==> src/rtl/multicycle_ctrl_if.sv <==
`default_nettype none
// +----------------------------------------------------------------------------+
// | Interface   : multicycle_ctrl_if                                           |
// | Description : Fetch handshake, datapath control and data-memory strobes   |
// |               seen by the multi-cycle control unit.                       |
// |               master = controller view, slave = fetch/datapath/memory.    |
// | Revision    : 1.0  initial release                                        |
// +----------------------------------------------------------------------------+
interface multicycle_ctrl_if #(
   parameter int INSTR_W  = 9,
   parameter int ALU_OP_W = 3
);
   logic                instr_valid;
   logic                instr_ready;
   logic [INSTR_W-1:0]  instr;
   logic                zero_flag;
   logic                mem_ack;
   logic [ALU_OP_W-1:0] alu_op;
   logic                reg_write;
   logic                mem_read;
   logic                mem_write;
   logic                branch_taken;
   logic                pc_en;
   logic                illegal;
   logic                mem_err;

   modport master (
      input  instr_valid, instr, zero_flag, mem_ack,
      output instr_ready, alu_op, reg_write, mem_read, mem_write,
             branch_taken, pc_en, illegal, mem_err
   );

   modport slave (
      output instr_valid, instr, zero_flag, mem_ack,
      input  instr_ready, alu_op, reg_write, mem_read, mem_write,
             branch_taken, pc_en, illegal, mem_err
   );
endinterface
`default_nettype wire

==> src/rtl/multicycle_ctrl.sv <==
`default_nettype none
// +----------------------------------------------------------------------------+
// | Module      : multicycle_ctrl                                              |
// | Description : Multi-cycle control unit for the 9-bit ISA. Latches one      |
// |               instruction per valid/ready handshake into IR and walks      |
// |               IDLE -> DECODE -> EXEC [-> MEM [-> WB]] -> IDLE, driving     |
// |               ALU, register-file, memory and PC control. MEM waits on      |
// |               mem_ack with a bounded timeout.                              |
// |               Optional: CTRL_PERF_CNT_EN adds retired_cnt and stall_cnt.   |
// | Revision    : 1.0  initial release                                        |
// +----------------------------------------------------------------------------+
module multicycle_ctrl #(
   parameter int INSTR_W     = 9,
   parameter int OPC_W       = 3,
   parameter int ALU_OP_W    = 3,
   parameter int MEM_TIMEOUT = 15
) (
   input  logic                clk,
   input  logic                reset_n,
   multicycle_ctrl_if.master   bus
`ifdef CTRL_PERF_CNT_EN
   ,
   output logic [31:0]         retired_cnt,
   output logic [31:0]         stall_cnt
`endif
);

   // Wait counter only has to reach MEM_TIMEOUT-1.
   localparam int CNT_W = (MEM_TIMEOUT < 2) ? 1 : $clog2(MEM_TIMEOUT);
   localparam logic [CNT_W-1:0] C_CNT_LAST = CNT_W'(MEM_TIMEOUT - 1);

   typedef enum logic [2:0] {
      S_IDLE   = 3'd0,
      S_DECODE = 3'd1,
      S_EXEC   = 3'd2,
      S_MEM    = 3'd3,
      S_WB     = 3'd4
   } state_t;

   state_t              state_q, state_d;
   logic [INSTR_W-1:0]  ir_q, ir_d;
   logic [CNT_W-1:0]    cnt_q, cnt_d;

   logic [OPC_W-1:0]    w_opc;
   logic [OPC_W:0]      w_opc_ext;
   logic [2:0]          w_op3;
   logic                w_opc_illegal;
   logic                w_unused_ir;

   logic                w_instr_ready;
   logic [ALU_OP_W-1:0] w_alu_op;
   logic                w_reg_write;
   logic                w_mem_read;
   logic                w_mem_write;
   logic                w_branch_taken;
   logic                w_pc_en;
   logic                w_illegal;
   logic                w_mem_err;

   // Opcode fields come from the latched IR only, never from the live instr bus.
   // Any set bit at position 3 or above makes the opcode >= 8 (illegal); the
   // extra MSB keeps the slice valid when OPC_W is exactly 3.
   assign w_opc         = ir_q[INSTR_W-1 -: OPC_W];
   assign w_opc_ext     = {1'b0, w_opc};
   assign w_opc_illegal = |w_opc_ext[OPC_W:3];
   assign w_op3         = w_opc[2:0];
   // Operand bits are for the datapath, not for control decode.
   assign w_unused_ir   = ^ir_q;

   // State, IR and wait-counter registers; reset wins over every other event.
   always_ff @(posedge clk) begin
      if (!reset_n) begin
         state_q <= S_IDLE;
         ir_q    <= '0;
         cnt_q   <= '0;
      end else begin
         state_q <= state_d;
         ir_q    <= ir_d;
         cnt_q   <= cnt_d;
      end
   end

   // Next-state and control decode from state + IR (+ zero_flag/mem_ack where sampled).
   always_comb begin
      state_d        = state_q;
      ir_d           = ir_q;
      cnt_d          = cnt_q;
      w_instr_ready  = 1'b0;
      w_alu_op       = '0;
      w_reg_write    = 1'b0;
      w_mem_read     = 1'b0;
      w_mem_write    = 1'b0;
      w_branch_taken = 1'b0;
      w_pc_en        = 1'b0;
      w_illegal      = 1'b0;
      w_mem_err      = 1'b0;

      case (state_q)
         S_IDLE: begin
            w_instr_ready = 1'b1;
            if (bus.instr_valid) begin
               ir_d    = bus.instr;
               state_d = S_DECODE;
            end
         end

         S_DECODE: begin
            state_d = S_EXEC;
         end

         S_EXEC: begin
            state_d = S_IDLE;
            if (w_opc_illegal) begin
               // Retired as a NOP: PC advances, nothing else fires.
               w_illegal = 1'b1;
               w_pc_en   = 1'b1;
            end else begin
               case (w_op3)
                  3'd0, 3'd1, 3'd2, 3'd3: begin
                     w_alu_op    = ALU_OP_W'(w_op3[1:0]);
                     w_reg_write = 1'b1;
                     w_pc_en     = 1'b1;
                  end
                  3'd4, 3'd5: begin
                     cnt_d   = '0;
                     state_d = S_MEM;
                  end
                  3'd6: begin
                     w_branch_taken = 1'b1;
                     w_pc_en        = 1'b1;
                  end
                  default: begin
                     w_branch_taken = bus.zero_flag;
                     w_pc_en        = 1'b1;
                  end
               endcase
            end
         end

         S_MEM: begin
            // Request stays asserted for every MEM cycle, including the ack
            // cycle and the timeout cycle; op3[0] distinguishes LDR/STR.
            w_mem_read  = ~w_op3[0];
            w_mem_write = w_op3[0];
            if (bus.mem_ack) begin
               cnt_d = '0;
               if (w_op3[0]) begin
                  w_pc_en = 1'b1;
                  state_d = S_IDLE;
               end else begin
                  state_d = S_WB;
               end
            end else if (cnt_q == C_CNT_LAST) begin
               w_mem_err = 1'b1;
               w_pc_en   = 1'b1;
               cnt_d     = '0;
               state_d   = S_IDLE;
            end else begin
               cnt_d = cnt_q + 1'b1;
            end
         end

         S_WB: begin
            w_reg_write = 1'b1;
            w_pc_en     = 1'b1;
            state_d     = S_IDLE;
         end

         default: begin
            state_d = S_IDLE;
         end
      endcase
   end

   assign bus.instr_ready  = w_instr_ready;
   assign bus.alu_op       = w_alu_op;
   assign bus.reg_write    = w_reg_write;
   assign bus.mem_read     = w_mem_read;
   assign bus.mem_write    = w_mem_write;
   assign bus.branch_taken = w_branch_taken;
   assign bus.pc_en        = w_pc_en;
   assign bus.illegal      = w_illegal;
   assign bus.mem_err      = w_mem_err;

`ifdef CTRL_PERF_CNT_EN
   logic [31:0] retired_cnt_q;
   logic [31:0] stall_cnt_q;

   // Free-running wrap-around counters of retires and unacknowledged MEM cycles.
   always_ff @(posedge clk) begin
      if (!reset_n) begin
         retired_cnt_q <= '0;
         stall_cnt_q   <= '0;
      end else begin
         if (w_pc_en) begin
            retired_cnt_q <= retired_cnt_q + 32'd1;
         end
         if ((state_q == S_MEM) && !bus.mem_ack) begin
            stall_cnt_q <= stall_cnt_q + 32'd1;
         end
      end
   end

   assign retired_cnt = retired_cnt_q;
   assign stall_cnt   = stall_cnt_q;
`endif

endmodule
`default_nettype wire

==> src/flat_wrapper.sv <==
// flat-port wrapper written by rule: the top's interface ports become plain ports
module multicycle_ctrl_flat 
#(
   parameter int INSTR_W     = 9,
   parameter int OPC_W       = 3,
   parameter int ALU_OP_W    = 3,
   parameter int MEM_TIMEOUT = 15
)
  (clk, reset_n, bus_instr_valid, bus_instr, bus_zero_flag, bus_mem_ack, bus_instr_ready, bus_alu_op, bus_reg_write, bus_mem_read, bus_mem_write, bus_branch_taken, bus_pc_en, bus_illegal, bus_mem_err);
  multicycle_ctrl_if #(.INSTR_W(INSTR_W), .ALU_OP_W(ALU_OP_W)) bus_i ();
  input  logic clk;
  input  logic reset_n;
  input wire logic [$bits(bus_i.instr_valid)-1:0] bus_instr_valid;
  input wire logic [$bits(bus_i.instr)-1:0] bus_instr;
  input wire logic [$bits(bus_i.zero_flag)-1:0] bus_zero_flag;
  input wire logic [$bits(bus_i.mem_ack)-1:0] bus_mem_ack;
  output wire logic [$bits(bus_i.instr_ready)-1:0] bus_instr_ready;
  output wire logic [$bits(bus_i.alu_op)-1:0] bus_alu_op;
  output wire logic [$bits(bus_i.reg_write)-1:0] bus_reg_write;
  output wire logic [$bits(bus_i.mem_read)-1:0] bus_mem_read;
  output wire logic [$bits(bus_i.mem_write)-1:0] bus_mem_write;
  output wire logic [$bits(bus_i.branch_taken)-1:0] bus_branch_taken;
  output wire logic [$bits(bus_i.pc_en)-1:0] bus_pc_en;
  output wire logic [$bits(bus_i.illegal)-1:0] bus_illegal;
  output wire logic [$bits(bus_i.mem_err)-1:0] bus_mem_err;
  assign bus_i.instr_valid = bus_instr_valid;
  assign bus_i.instr = bus_instr;
  assign bus_i.zero_flag = bus_zero_flag;
  assign bus_i.mem_ack = bus_mem_ack;
  assign bus_instr_ready = bus_i.instr_ready;
  assign bus_alu_op = bus_i.alu_op;
  assign bus_reg_write = bus_i.reg_write;
  assign bus_mem_read = bus_i.mem_read;
  assign bus_mem_write = bus_i.mem_write;
  assign bus_branch_taken = bus_i.branch_taken;
  assign bus_pc_en = bus_i.pc_en;
  assign bus_illegal = bus_i.illegal;
  assign bus_mem_err = bus_i.mem_err;
  multicycle_ctrl #(.INSTR_W(INSTR_W), .OPC_W(OPC_W), .ALU_OP_W(ALU_OP_W), .MEM_TIMEOUT(MEM_TIMEOUT)) u_core (.clk(clk), .reset_n(reset_n), .bus(bus_i));
endmodule
==> config.mk <==
export PLATFORM = asap7
export DESIGN_NAME = multicycle_ctrl_flat
export DESIGN_NICKNAME = d
export VERILOG_FILES = /design/src/rtl/multicycle_ctrl_if.sv /design/src/rtl/multicycle_ctrl.sv /design/src/flat_wrapper.sv
export SDC_FILE = /design/constraint.sdc
export NUM_CORES = 1
export LEC_CHECK = 0
export ABC_AREA = 1
export BUFFER_PORTS_ARGS = -buffer_cell BUFx2_ASAP7_75t_R
export CAP_MARGIN = 0
export CORE_UTILIZATION = 55
export CORNER = WC
export DETAILED_ROUTE_END_ITERATION = 6
export GPL_TIMING_DRIVEN = 0
export PLACE_DENSITY_LB_ADDON = 0.08
export SYNTH_ARGS = -nofsm -noshare
export SYNTH_HDL_FRONTEND = slang
export SYNTH_SLANG_ARGS = --single-unit
==> constraint.sdc <==
# times in ps, capacitances in fF
create_clock -name clk -period 450 [get_ports clk]
set_input_delay 22.5 -clock clk [delete_from_list [all_inputs] [get_ports clk]]
set_output_delay 22.5 -clock clk [all_outputs]
set_load 3 [all_outputs]
==> results of run 1 <==
power by group through the flow:
stage,combinational (mW),sequential [mW],clock [mW]
global route,0.0176,0.0250,0.0166
global placement,0.0161,0.0256,0
CTS,0.0169,0.0249,0.0159
finish,0.0169,0.0249,0.0158
detailed placement,0.0162,0.0257,0
floorplan,0.0131,0.0254,0
how the worst max path moves through the flow:
stage                        to  slack (ps)  cells after the start
4_1_cts        bus_branch_taken          40                      6
6_report       bus_branch_taken          39                      6
5_1_grt        bus_branch_taken          28                      6
3_3_place_gp   bus_branch_taken         113                      6
2_1_floorplan  bus_branch_taken         155                      5
3_5_place_dp   bus_branch_taken         110                      6
stage by stage:
stage,util [%],instance area [um^2],worst slack (ps),hold WS [ps]
6_report,76.25,13.34,38.82,20.90
4_1_cts,76.25,13.34,40.19,21.30
2_1_floorplan,-,10.53,155.4,23.04
3_5_place_dp,71.83,12.57,110.3,59.74
3_3_place_gp,71.83,12.57,112.8,61.00
5_1_grt,76.25,13.34,28.35,20.19
cell families after synthesis:
group,count (synthesis)
AO/OA/AOI/OAI,20
XOR/XNOR,3
buffers and inverters,22
flip-flops,10
other,1
AND/OR/NAND/NOR,31
sequential cells by signal, summed over array words and instances, names as in the netlist:
name	cells
u_core.ir_q	3
u_core.state_q	3
u_core.cnt_q	4
worst max-delay path, delay by kind of cell, from the launching register on:
family	cells	cell delay (ps)
compound gates	1	68
flops	1	109
simple gates	2	67
buf+inv	3	86
synthesized netlist by cell type:
| master | instances |
|---|---|
| AND3x1 | 7 |
| AND3x4 | 1 |
| AO21x1 | 4 |
| AOI21x1 | 9 |
| BUFx2 | 2 |
| BUFx3 | 1 |
| BUFx6f | 3 |
| DFFHQNx1 | 10 |
| INVx1 | 10 |
| INVx2 | 6 |
| NAND2x1 | 10 |
| NAND2x2 | 3 |
| NAND3x2 | 1 |
| NOR2x1 | 4 |
| NOR2x2 | 4 |
| OA211x2 | 1 |
| OA21x2 | 5 |
| OAI21x1 | 1 |
| OR3x1 | 1 |
| TIELOx1 | 1 |
| XOR2x2 | 3 |
metal layers:
metal	GRT usage, %	vias up	wire (um)
M2	9.991	368	63
M1	-	319	-
M7	0	-	0
M6	0	0	0
M4	2.653	14	12
M5	2.398	0	9
M3	11.25	37	84
cell type report:
| type | instances | area [um^2] | area share (%) |
|---|---|---|---|
| plain buffers | 6 | 0.6707 | 5.027 |
| clock buffers | 4 | 0.3353 | 2.514 |
| inverters | 16 | 0.7873 | 5.902 |
| multi-input cells | 54 | 6.065 | 45.46 |
| flip-flops and latches | 10 | 2.916 | 21.86 |
| well taps | 30 | 0.8748 | 6.557 |
| tie cells | 2 | 0.08748 | 0.6557 |
| repair buffers | 22 | 1.604 | 12.02 |
timing repair:
item / CTS / global route
setup endpoints to repair: 0 / 0
endpoints found under the hold margin: 6 / 0
hold buffers: 6 / 0
==> run summary, run 1 <==
hold wc startpoint - reset_n
total wire length - 170 um
Routed Antenna Nets - 0
CTS-repair resized insts - 0
Unique masters post-synth - 21
die height - 6.365 um
Total GRT Usage - 5.400%
sw frac - 31.80%
Ys Warns - 1
worst-path cell chain - INVx2 -> NAND2x1 -> NOR2x1 -> OA211x2 -> BUFx3 -> BUFx2
Max Slew Vio Count - 0
Net count, final - 129
Worst R2R Start - u_core.ir_q[8]
Post-Syn Instances - 87
setup tns final - 0 ps
kind of end point of the critical path - output port
clk sinks - 10
CORE AREA - 17.50 um^2
n_diodes - 0
most frequent cells in the layout - 27 x BUFx2, 10 x NAND2x1, 10 x INVx1, 10 x DFFHQNx1, 9 x AOI21x1
Worst-path clk slew - 31 ps
final worst clock skew - 4.052 ps
MaxCap Viol Count - 0
Worst Max-Slew Pin Slew - 126.3 ps
share of layout cells above drive strength 1 - 49.12%
Area Growth Syn to Fin - 27.26%
CP Launch Type - flip-flop
RSZ-0062 raised after global routing - false
endpoints failing setup - 0
Final min period - 411.2 ps
Max Clk Rate - 2.432 GHz
final hold vios - 0
num ports - 25
NetSw - 0.01831 mW
CTS buffer count - 3
CP Class - reg -> out
top cells by area, synth - DFFHQNx1 28%, AOI21x1 10%, NAND2x1 8.3%
Leak - 182.3 nW
Hold EP - u_core.cnt_q[0]
commonest non-fill, non-tap cell in the layout - BUFx2
initial drt markers - 28
final period utilization - 91.37%
num rows - 15
PortBufs - 16
maximum VDD drop - 1.439 mV
xor/xnor share of the synthesized area - 4.590%
clock share of power - 27.5%
Worst-Skew Late Latency - 58 ps
CP max FO - 6
CP startpoint - u_core.state_q[1]
adder-cell share of the synthesized area - 0%
slew margin rel. - 60.53%
pin count of the biggest net entering global routing - 8
initial core utilization - 59.92%
Syn Area/Cell - 0.1205 um^2
slowest CP cell - DFFHQNx1
Longest Clk Path Bufs - 2
Via-to-Cell Ratio - 5.125
top cell type's share of synthesized area - 27.82%
Worst Hold Path Cells - 4
RePlAce Congestion - 0.4977
vias in the first global route - 731
simple-gate area share of the yosys netlist - 32.82%
PD cells - 4316 nW/um^2
# placed instances - 134
CTS tree - built
Root Buffer - BUFx2
Post-CTS Setup Inserts - 0
Worst Path Required - 428 ps
Worst Hold Class - in -> reg
Die ar. - 40.51 um^2
drt wl/cell - 1.181 um
Worst Reg2Reg Path Length in Cells - 5
H-Tree Depth - 1
synthesized flop and latch total - 10
sequential element share of the synthesized area - 27.82%
1st-pass router iterations - 2
Yosys top cell by area - DFFHQNx1
fin cells - 144
Compound-Gate Fraction of Synth Area - 20.45%
GR Overflow Total - 0
final total power - 0.05757 mW
Arr. time, crit path - 389 ps
FF-to-FF End - u_core.cnt_q[1]
chip width - 6.365 um
global-route wire length before repair - 286 um
synthesized cell area - 10.48 um^2
largest family of logic cells by synthesized area - simple AND/OR/NAND/NOR gates
slowest stage delay, CP - 109 ps
combinational share of power - 29.3%
Seq pwr share - 43.2%
vias after detailed routing - 738
Reg2Reg Setup Slack - 153 ps
Internal Dissipation - 0.03908 mW
Fillers - 107
status - complete, no violations
DRC - 0
HPWL Detailed - 136.1 um
No activity file was read; power rests on OpenSTA's default activity.
==> run 2, diff against run 1 <==
BUFFER_PORTS_ARGS = default   (was -buffer_cell BUFx2_ASAP7_75t_R)
CORE_UTILIZATION = 60   (was 55)
DONT_BUFFER_PORTS = 1   (was default)
REMOVE_ABC_BUFFERS = 1   (was default)
==> run 2 against run 1 <==
Compared with the run above: clock power down 25%; register-to-register slack got worse by 48 ps; wire length down 9.4%; combinational power is 17% lower; clock skew down 0.88 ps; critical path type unchanged; highest routed layer unchanged.
==> run summary, run 2 (synthesis gave the netlist of run 1 again) <==
status - complete, no violations
die height - 6.179 um (-2.9%)
most frequent cells in the layout - 15 x BUFx2, 10 x NAND2x1, 10 x INVx1, 10 x DFFHQNx1, 9 x AOI21x1
NetSw - 0.01669 mW (-8.8%)
Longest Clk Path Bufs - 2 (unchanged)
GR Overflow Total - 0 (unchanged)
Final Hold Slack - 7.122 ps (-13.78 ps)
Max Clk Rate - 2.681 GHz (+10%)
PD cells - 4308 nW/um^2 (-0.16%)
max FFs per register - 4 (unchanged)
Arr. time, crit path - 350 ps (-38 ps)
final worst clock skew - 3.173 ps (-0.8784 ps)
slowest stage delay, CP - 106 ps (-3 ps)
Seq pwr share - 49.1% (+5.9 points)
RePlAce Congestion - 0.4886 (-1.8%)
Via-to-Cell Ratio - 5.205 (+1.6%)
drt wl/cell - 1.213 um (+2.7%)
Net count, final - 113 (-12%)
Top Registers - u_core.cnt_q: 4 flops, u_core.ir_q: 3 flops, u_core.state_q: 3 flops
CP Class - reg -> out
slowest CP cell - DFFHQNx1
chip width - 6.179 um (-2.9%)
Worst Max-Slew Pin Slew - 130.0 ps (+3.634 ps)
CTS-repair resized insts - 0 (unchanged)
HPWL Detailed - 123.3 um (-9.4%)
Root Buffer - BUFx2
Worst Hold Class - in -> reg
maximum VDD drop - 1.091 mV (-24%)
CP Launch Type - flip-flop
total wire length - 154 um (-9.4%)
combinational share of power - 27.5% (-1.8 points)
CP startpoint - u_core.state_q[2]
area of the multi-input gates - 6.065 um^2 (unchanged)
clock share of power - 23.4% (-4.1 points)
Die ar. - 38.18 um^2 (-5.8%)
CTS tree - built
crit path to - bus_pc_en
slew margin rel. - 59.39% (-1.1 points)
CORE AREA - 16.62 um^2 (-5.0%)
1st-pass router iterations - 2 (unchanged)
num ports - 25 (unchanged)
register area - 2.916 um^2 (unchanged)
Routed Antenna Nets - 0 (unchanged)
Worst-Skew Late Latency - 57 ps (about the same)
kind of end point of the critical path - output port
endpoints failing setup - 0 (unchanged)
vias after detailed routing - 661 (-10%)
Final min period - 372.9 ps (-38.25 ps)
final total power - 0.05094 mW (-12%)
share of layout cells above drive strength 1 - 40.21% (-8.9 points)
vias in the first global route - 697 (-4.7%)
Reg2Reg Setup Slack - 105 ps (-48 ps)
sw frac - 32.76% (+0.96 points)
Max Slew Vio Count - 0 (unchanged)
CTS buffer count - 3 (unchanged)
Worst Path Required - 428 ps (about the same)
Worst-path clk slew - 28 ps (-3 ps)
num rows - 15 (unchanged)
n_diodes - 0 (unchanged)
initial drt markers - 25 (-11%)
CP max FO - 5 (-1)
H-Tree Depth - 1 (unchanged)
PortBufs - 0 (-16)
Biggest register - u_core.cnt_q
pin count of the biggest net entering global routing - 8 (unchanged)
setup tns final - 0 ps (unchanged)
DRC - 0 (unchanged)
Fillers - 91 (-15%)
initial core utilization - 63.07% (+3.2 points)
worst-path cell chain - INVx2 -> NOR2x2 -> AND3x1 -> AOI21x1 -> NAND2x2
FF-to-FF End - u_core.ir_q[7]
global-route wire length before repair - 278 um (-2.8%)
MaxCap Viol Count - 0 (unchanged)
Area Growth Syn to Fin - 12.80%
final period utilization - 82.87% (-8.5 points)
Leak - 141.6 nW (-22%)
RSZ-0062 raised after global routing - false
clk sinks - 10 (unchanged)
Post-CTS Setup Inserts - 0 (unchanged)
design area - 11.82 um^2 (-11%)
Worst Reg2Reg Path Length in Cells - 5 (unchanged)
Internal Dissipation - 0.03411 mW (-13%)
Total GRT Usage - 6.030% (+0.63 points)
commonest non-fill, non-tap cell in the layout - BUFx2
final hold vios - 0 (unchanged)
Placed Area - 10.73 um^2 (-15%)
Worst R2R Start - u_core.state_q[1]
-- run 2: cell count changes in the layout (fill, tap and decap cells not counted) --
cell,before,now
BUFx6f,3,0
BUFx2,27,15
BUFx4f,1,0
BUFx3,1,0
-- run 2: per-layer routing --
| metal | up-vias | GRT usage (%) | routed length (um) |
|---|---|---|---|
| M7 | - | 0 | 0 |
| M5 | 0 | 3.481 | 11 |
| M6 | 0 | 0 | 0 |
| M1 | 286 | - | - |
| M3 | 33 | 11.33 | 71 |
| M2 | 329 | 12.18 | 56 |
| M4 | 13 | 2.810 | 15 |
-- run 2: metrics by stage --
| stage | std cells | worst slack, ps | util (%) |
|---|---|---|---|
| 3_5_place_dp | 112 | 126.9 | 64.56 |
| 4_1_cts | 127 | 75.73 | 71.14 |
| 2_1_floorplan | 82 | 145.3 | - |
| 6_report | 127 | 77.07 | 71.14 |
| 5_1_grt | 127 | 63.92 | 71.14 |
| 3_3_place_gp | 112 | 129.2 | 64.56 |
-- run 2: how the worst min path moves through the flow --
stage | endpoint | slack [ps] | startpoint | depth (start not counted)
detailed placement | u_core.cnt_q[0] | 24 | reset_n | 2
finish | u_core.cnt_q[1] | 7 | reset_n | 2
floorplan | u_core.cnt_q[0] | 23 | reset_n | 2
global route | u_core.cnt_q[3] | 9 | reset_n | 2
global placement | u_core.cnt_q[0] | 24 | reset_n | 2
CTS | u_core.cnt_q[1] | 8 | reset_n | 2
-- run 2: layout make-up --
class / instances / share of cell area (%)
clock buffers: 3 / 1.850
inverters: 16 / 6.658
multi-input cells: 54 / 51.29
flip-flops and latches: 10 / 24.66
well taps: 30 / 7.398
tie cells: 2 / 0.7398
repair buffers: 12 / 7.398
-- run 2: power by group through the flow --
stage	Combinational [mW]	Sequential, mW	Clock, mW
after floorplan	0.0114	0.0255	0
after global placement	0.0122	0.0257	0
after CTS	0.0141	0.0250	0.0119
after detailed placement	0.0123	0.0257	0
after global routing	0.0148	0.0251	0.0126
final	0.0140	0.0250	0.0119
-- run 2: worst max-delay path, delay by kind of cell, from the launching register on --
family                 cells  cell delay, ps
AOI/OAI and AO/OA          1              30
buffers and inverters      1              26
DFF                        1             106
and+or+nand+nor            3             131
-- run 2: repair_timing --
action                                  in CTS  in global routing
endpoints found under the hold margin        7                  0
hold buffers                                12                  0
endpoints found under the setup margin       0                  0
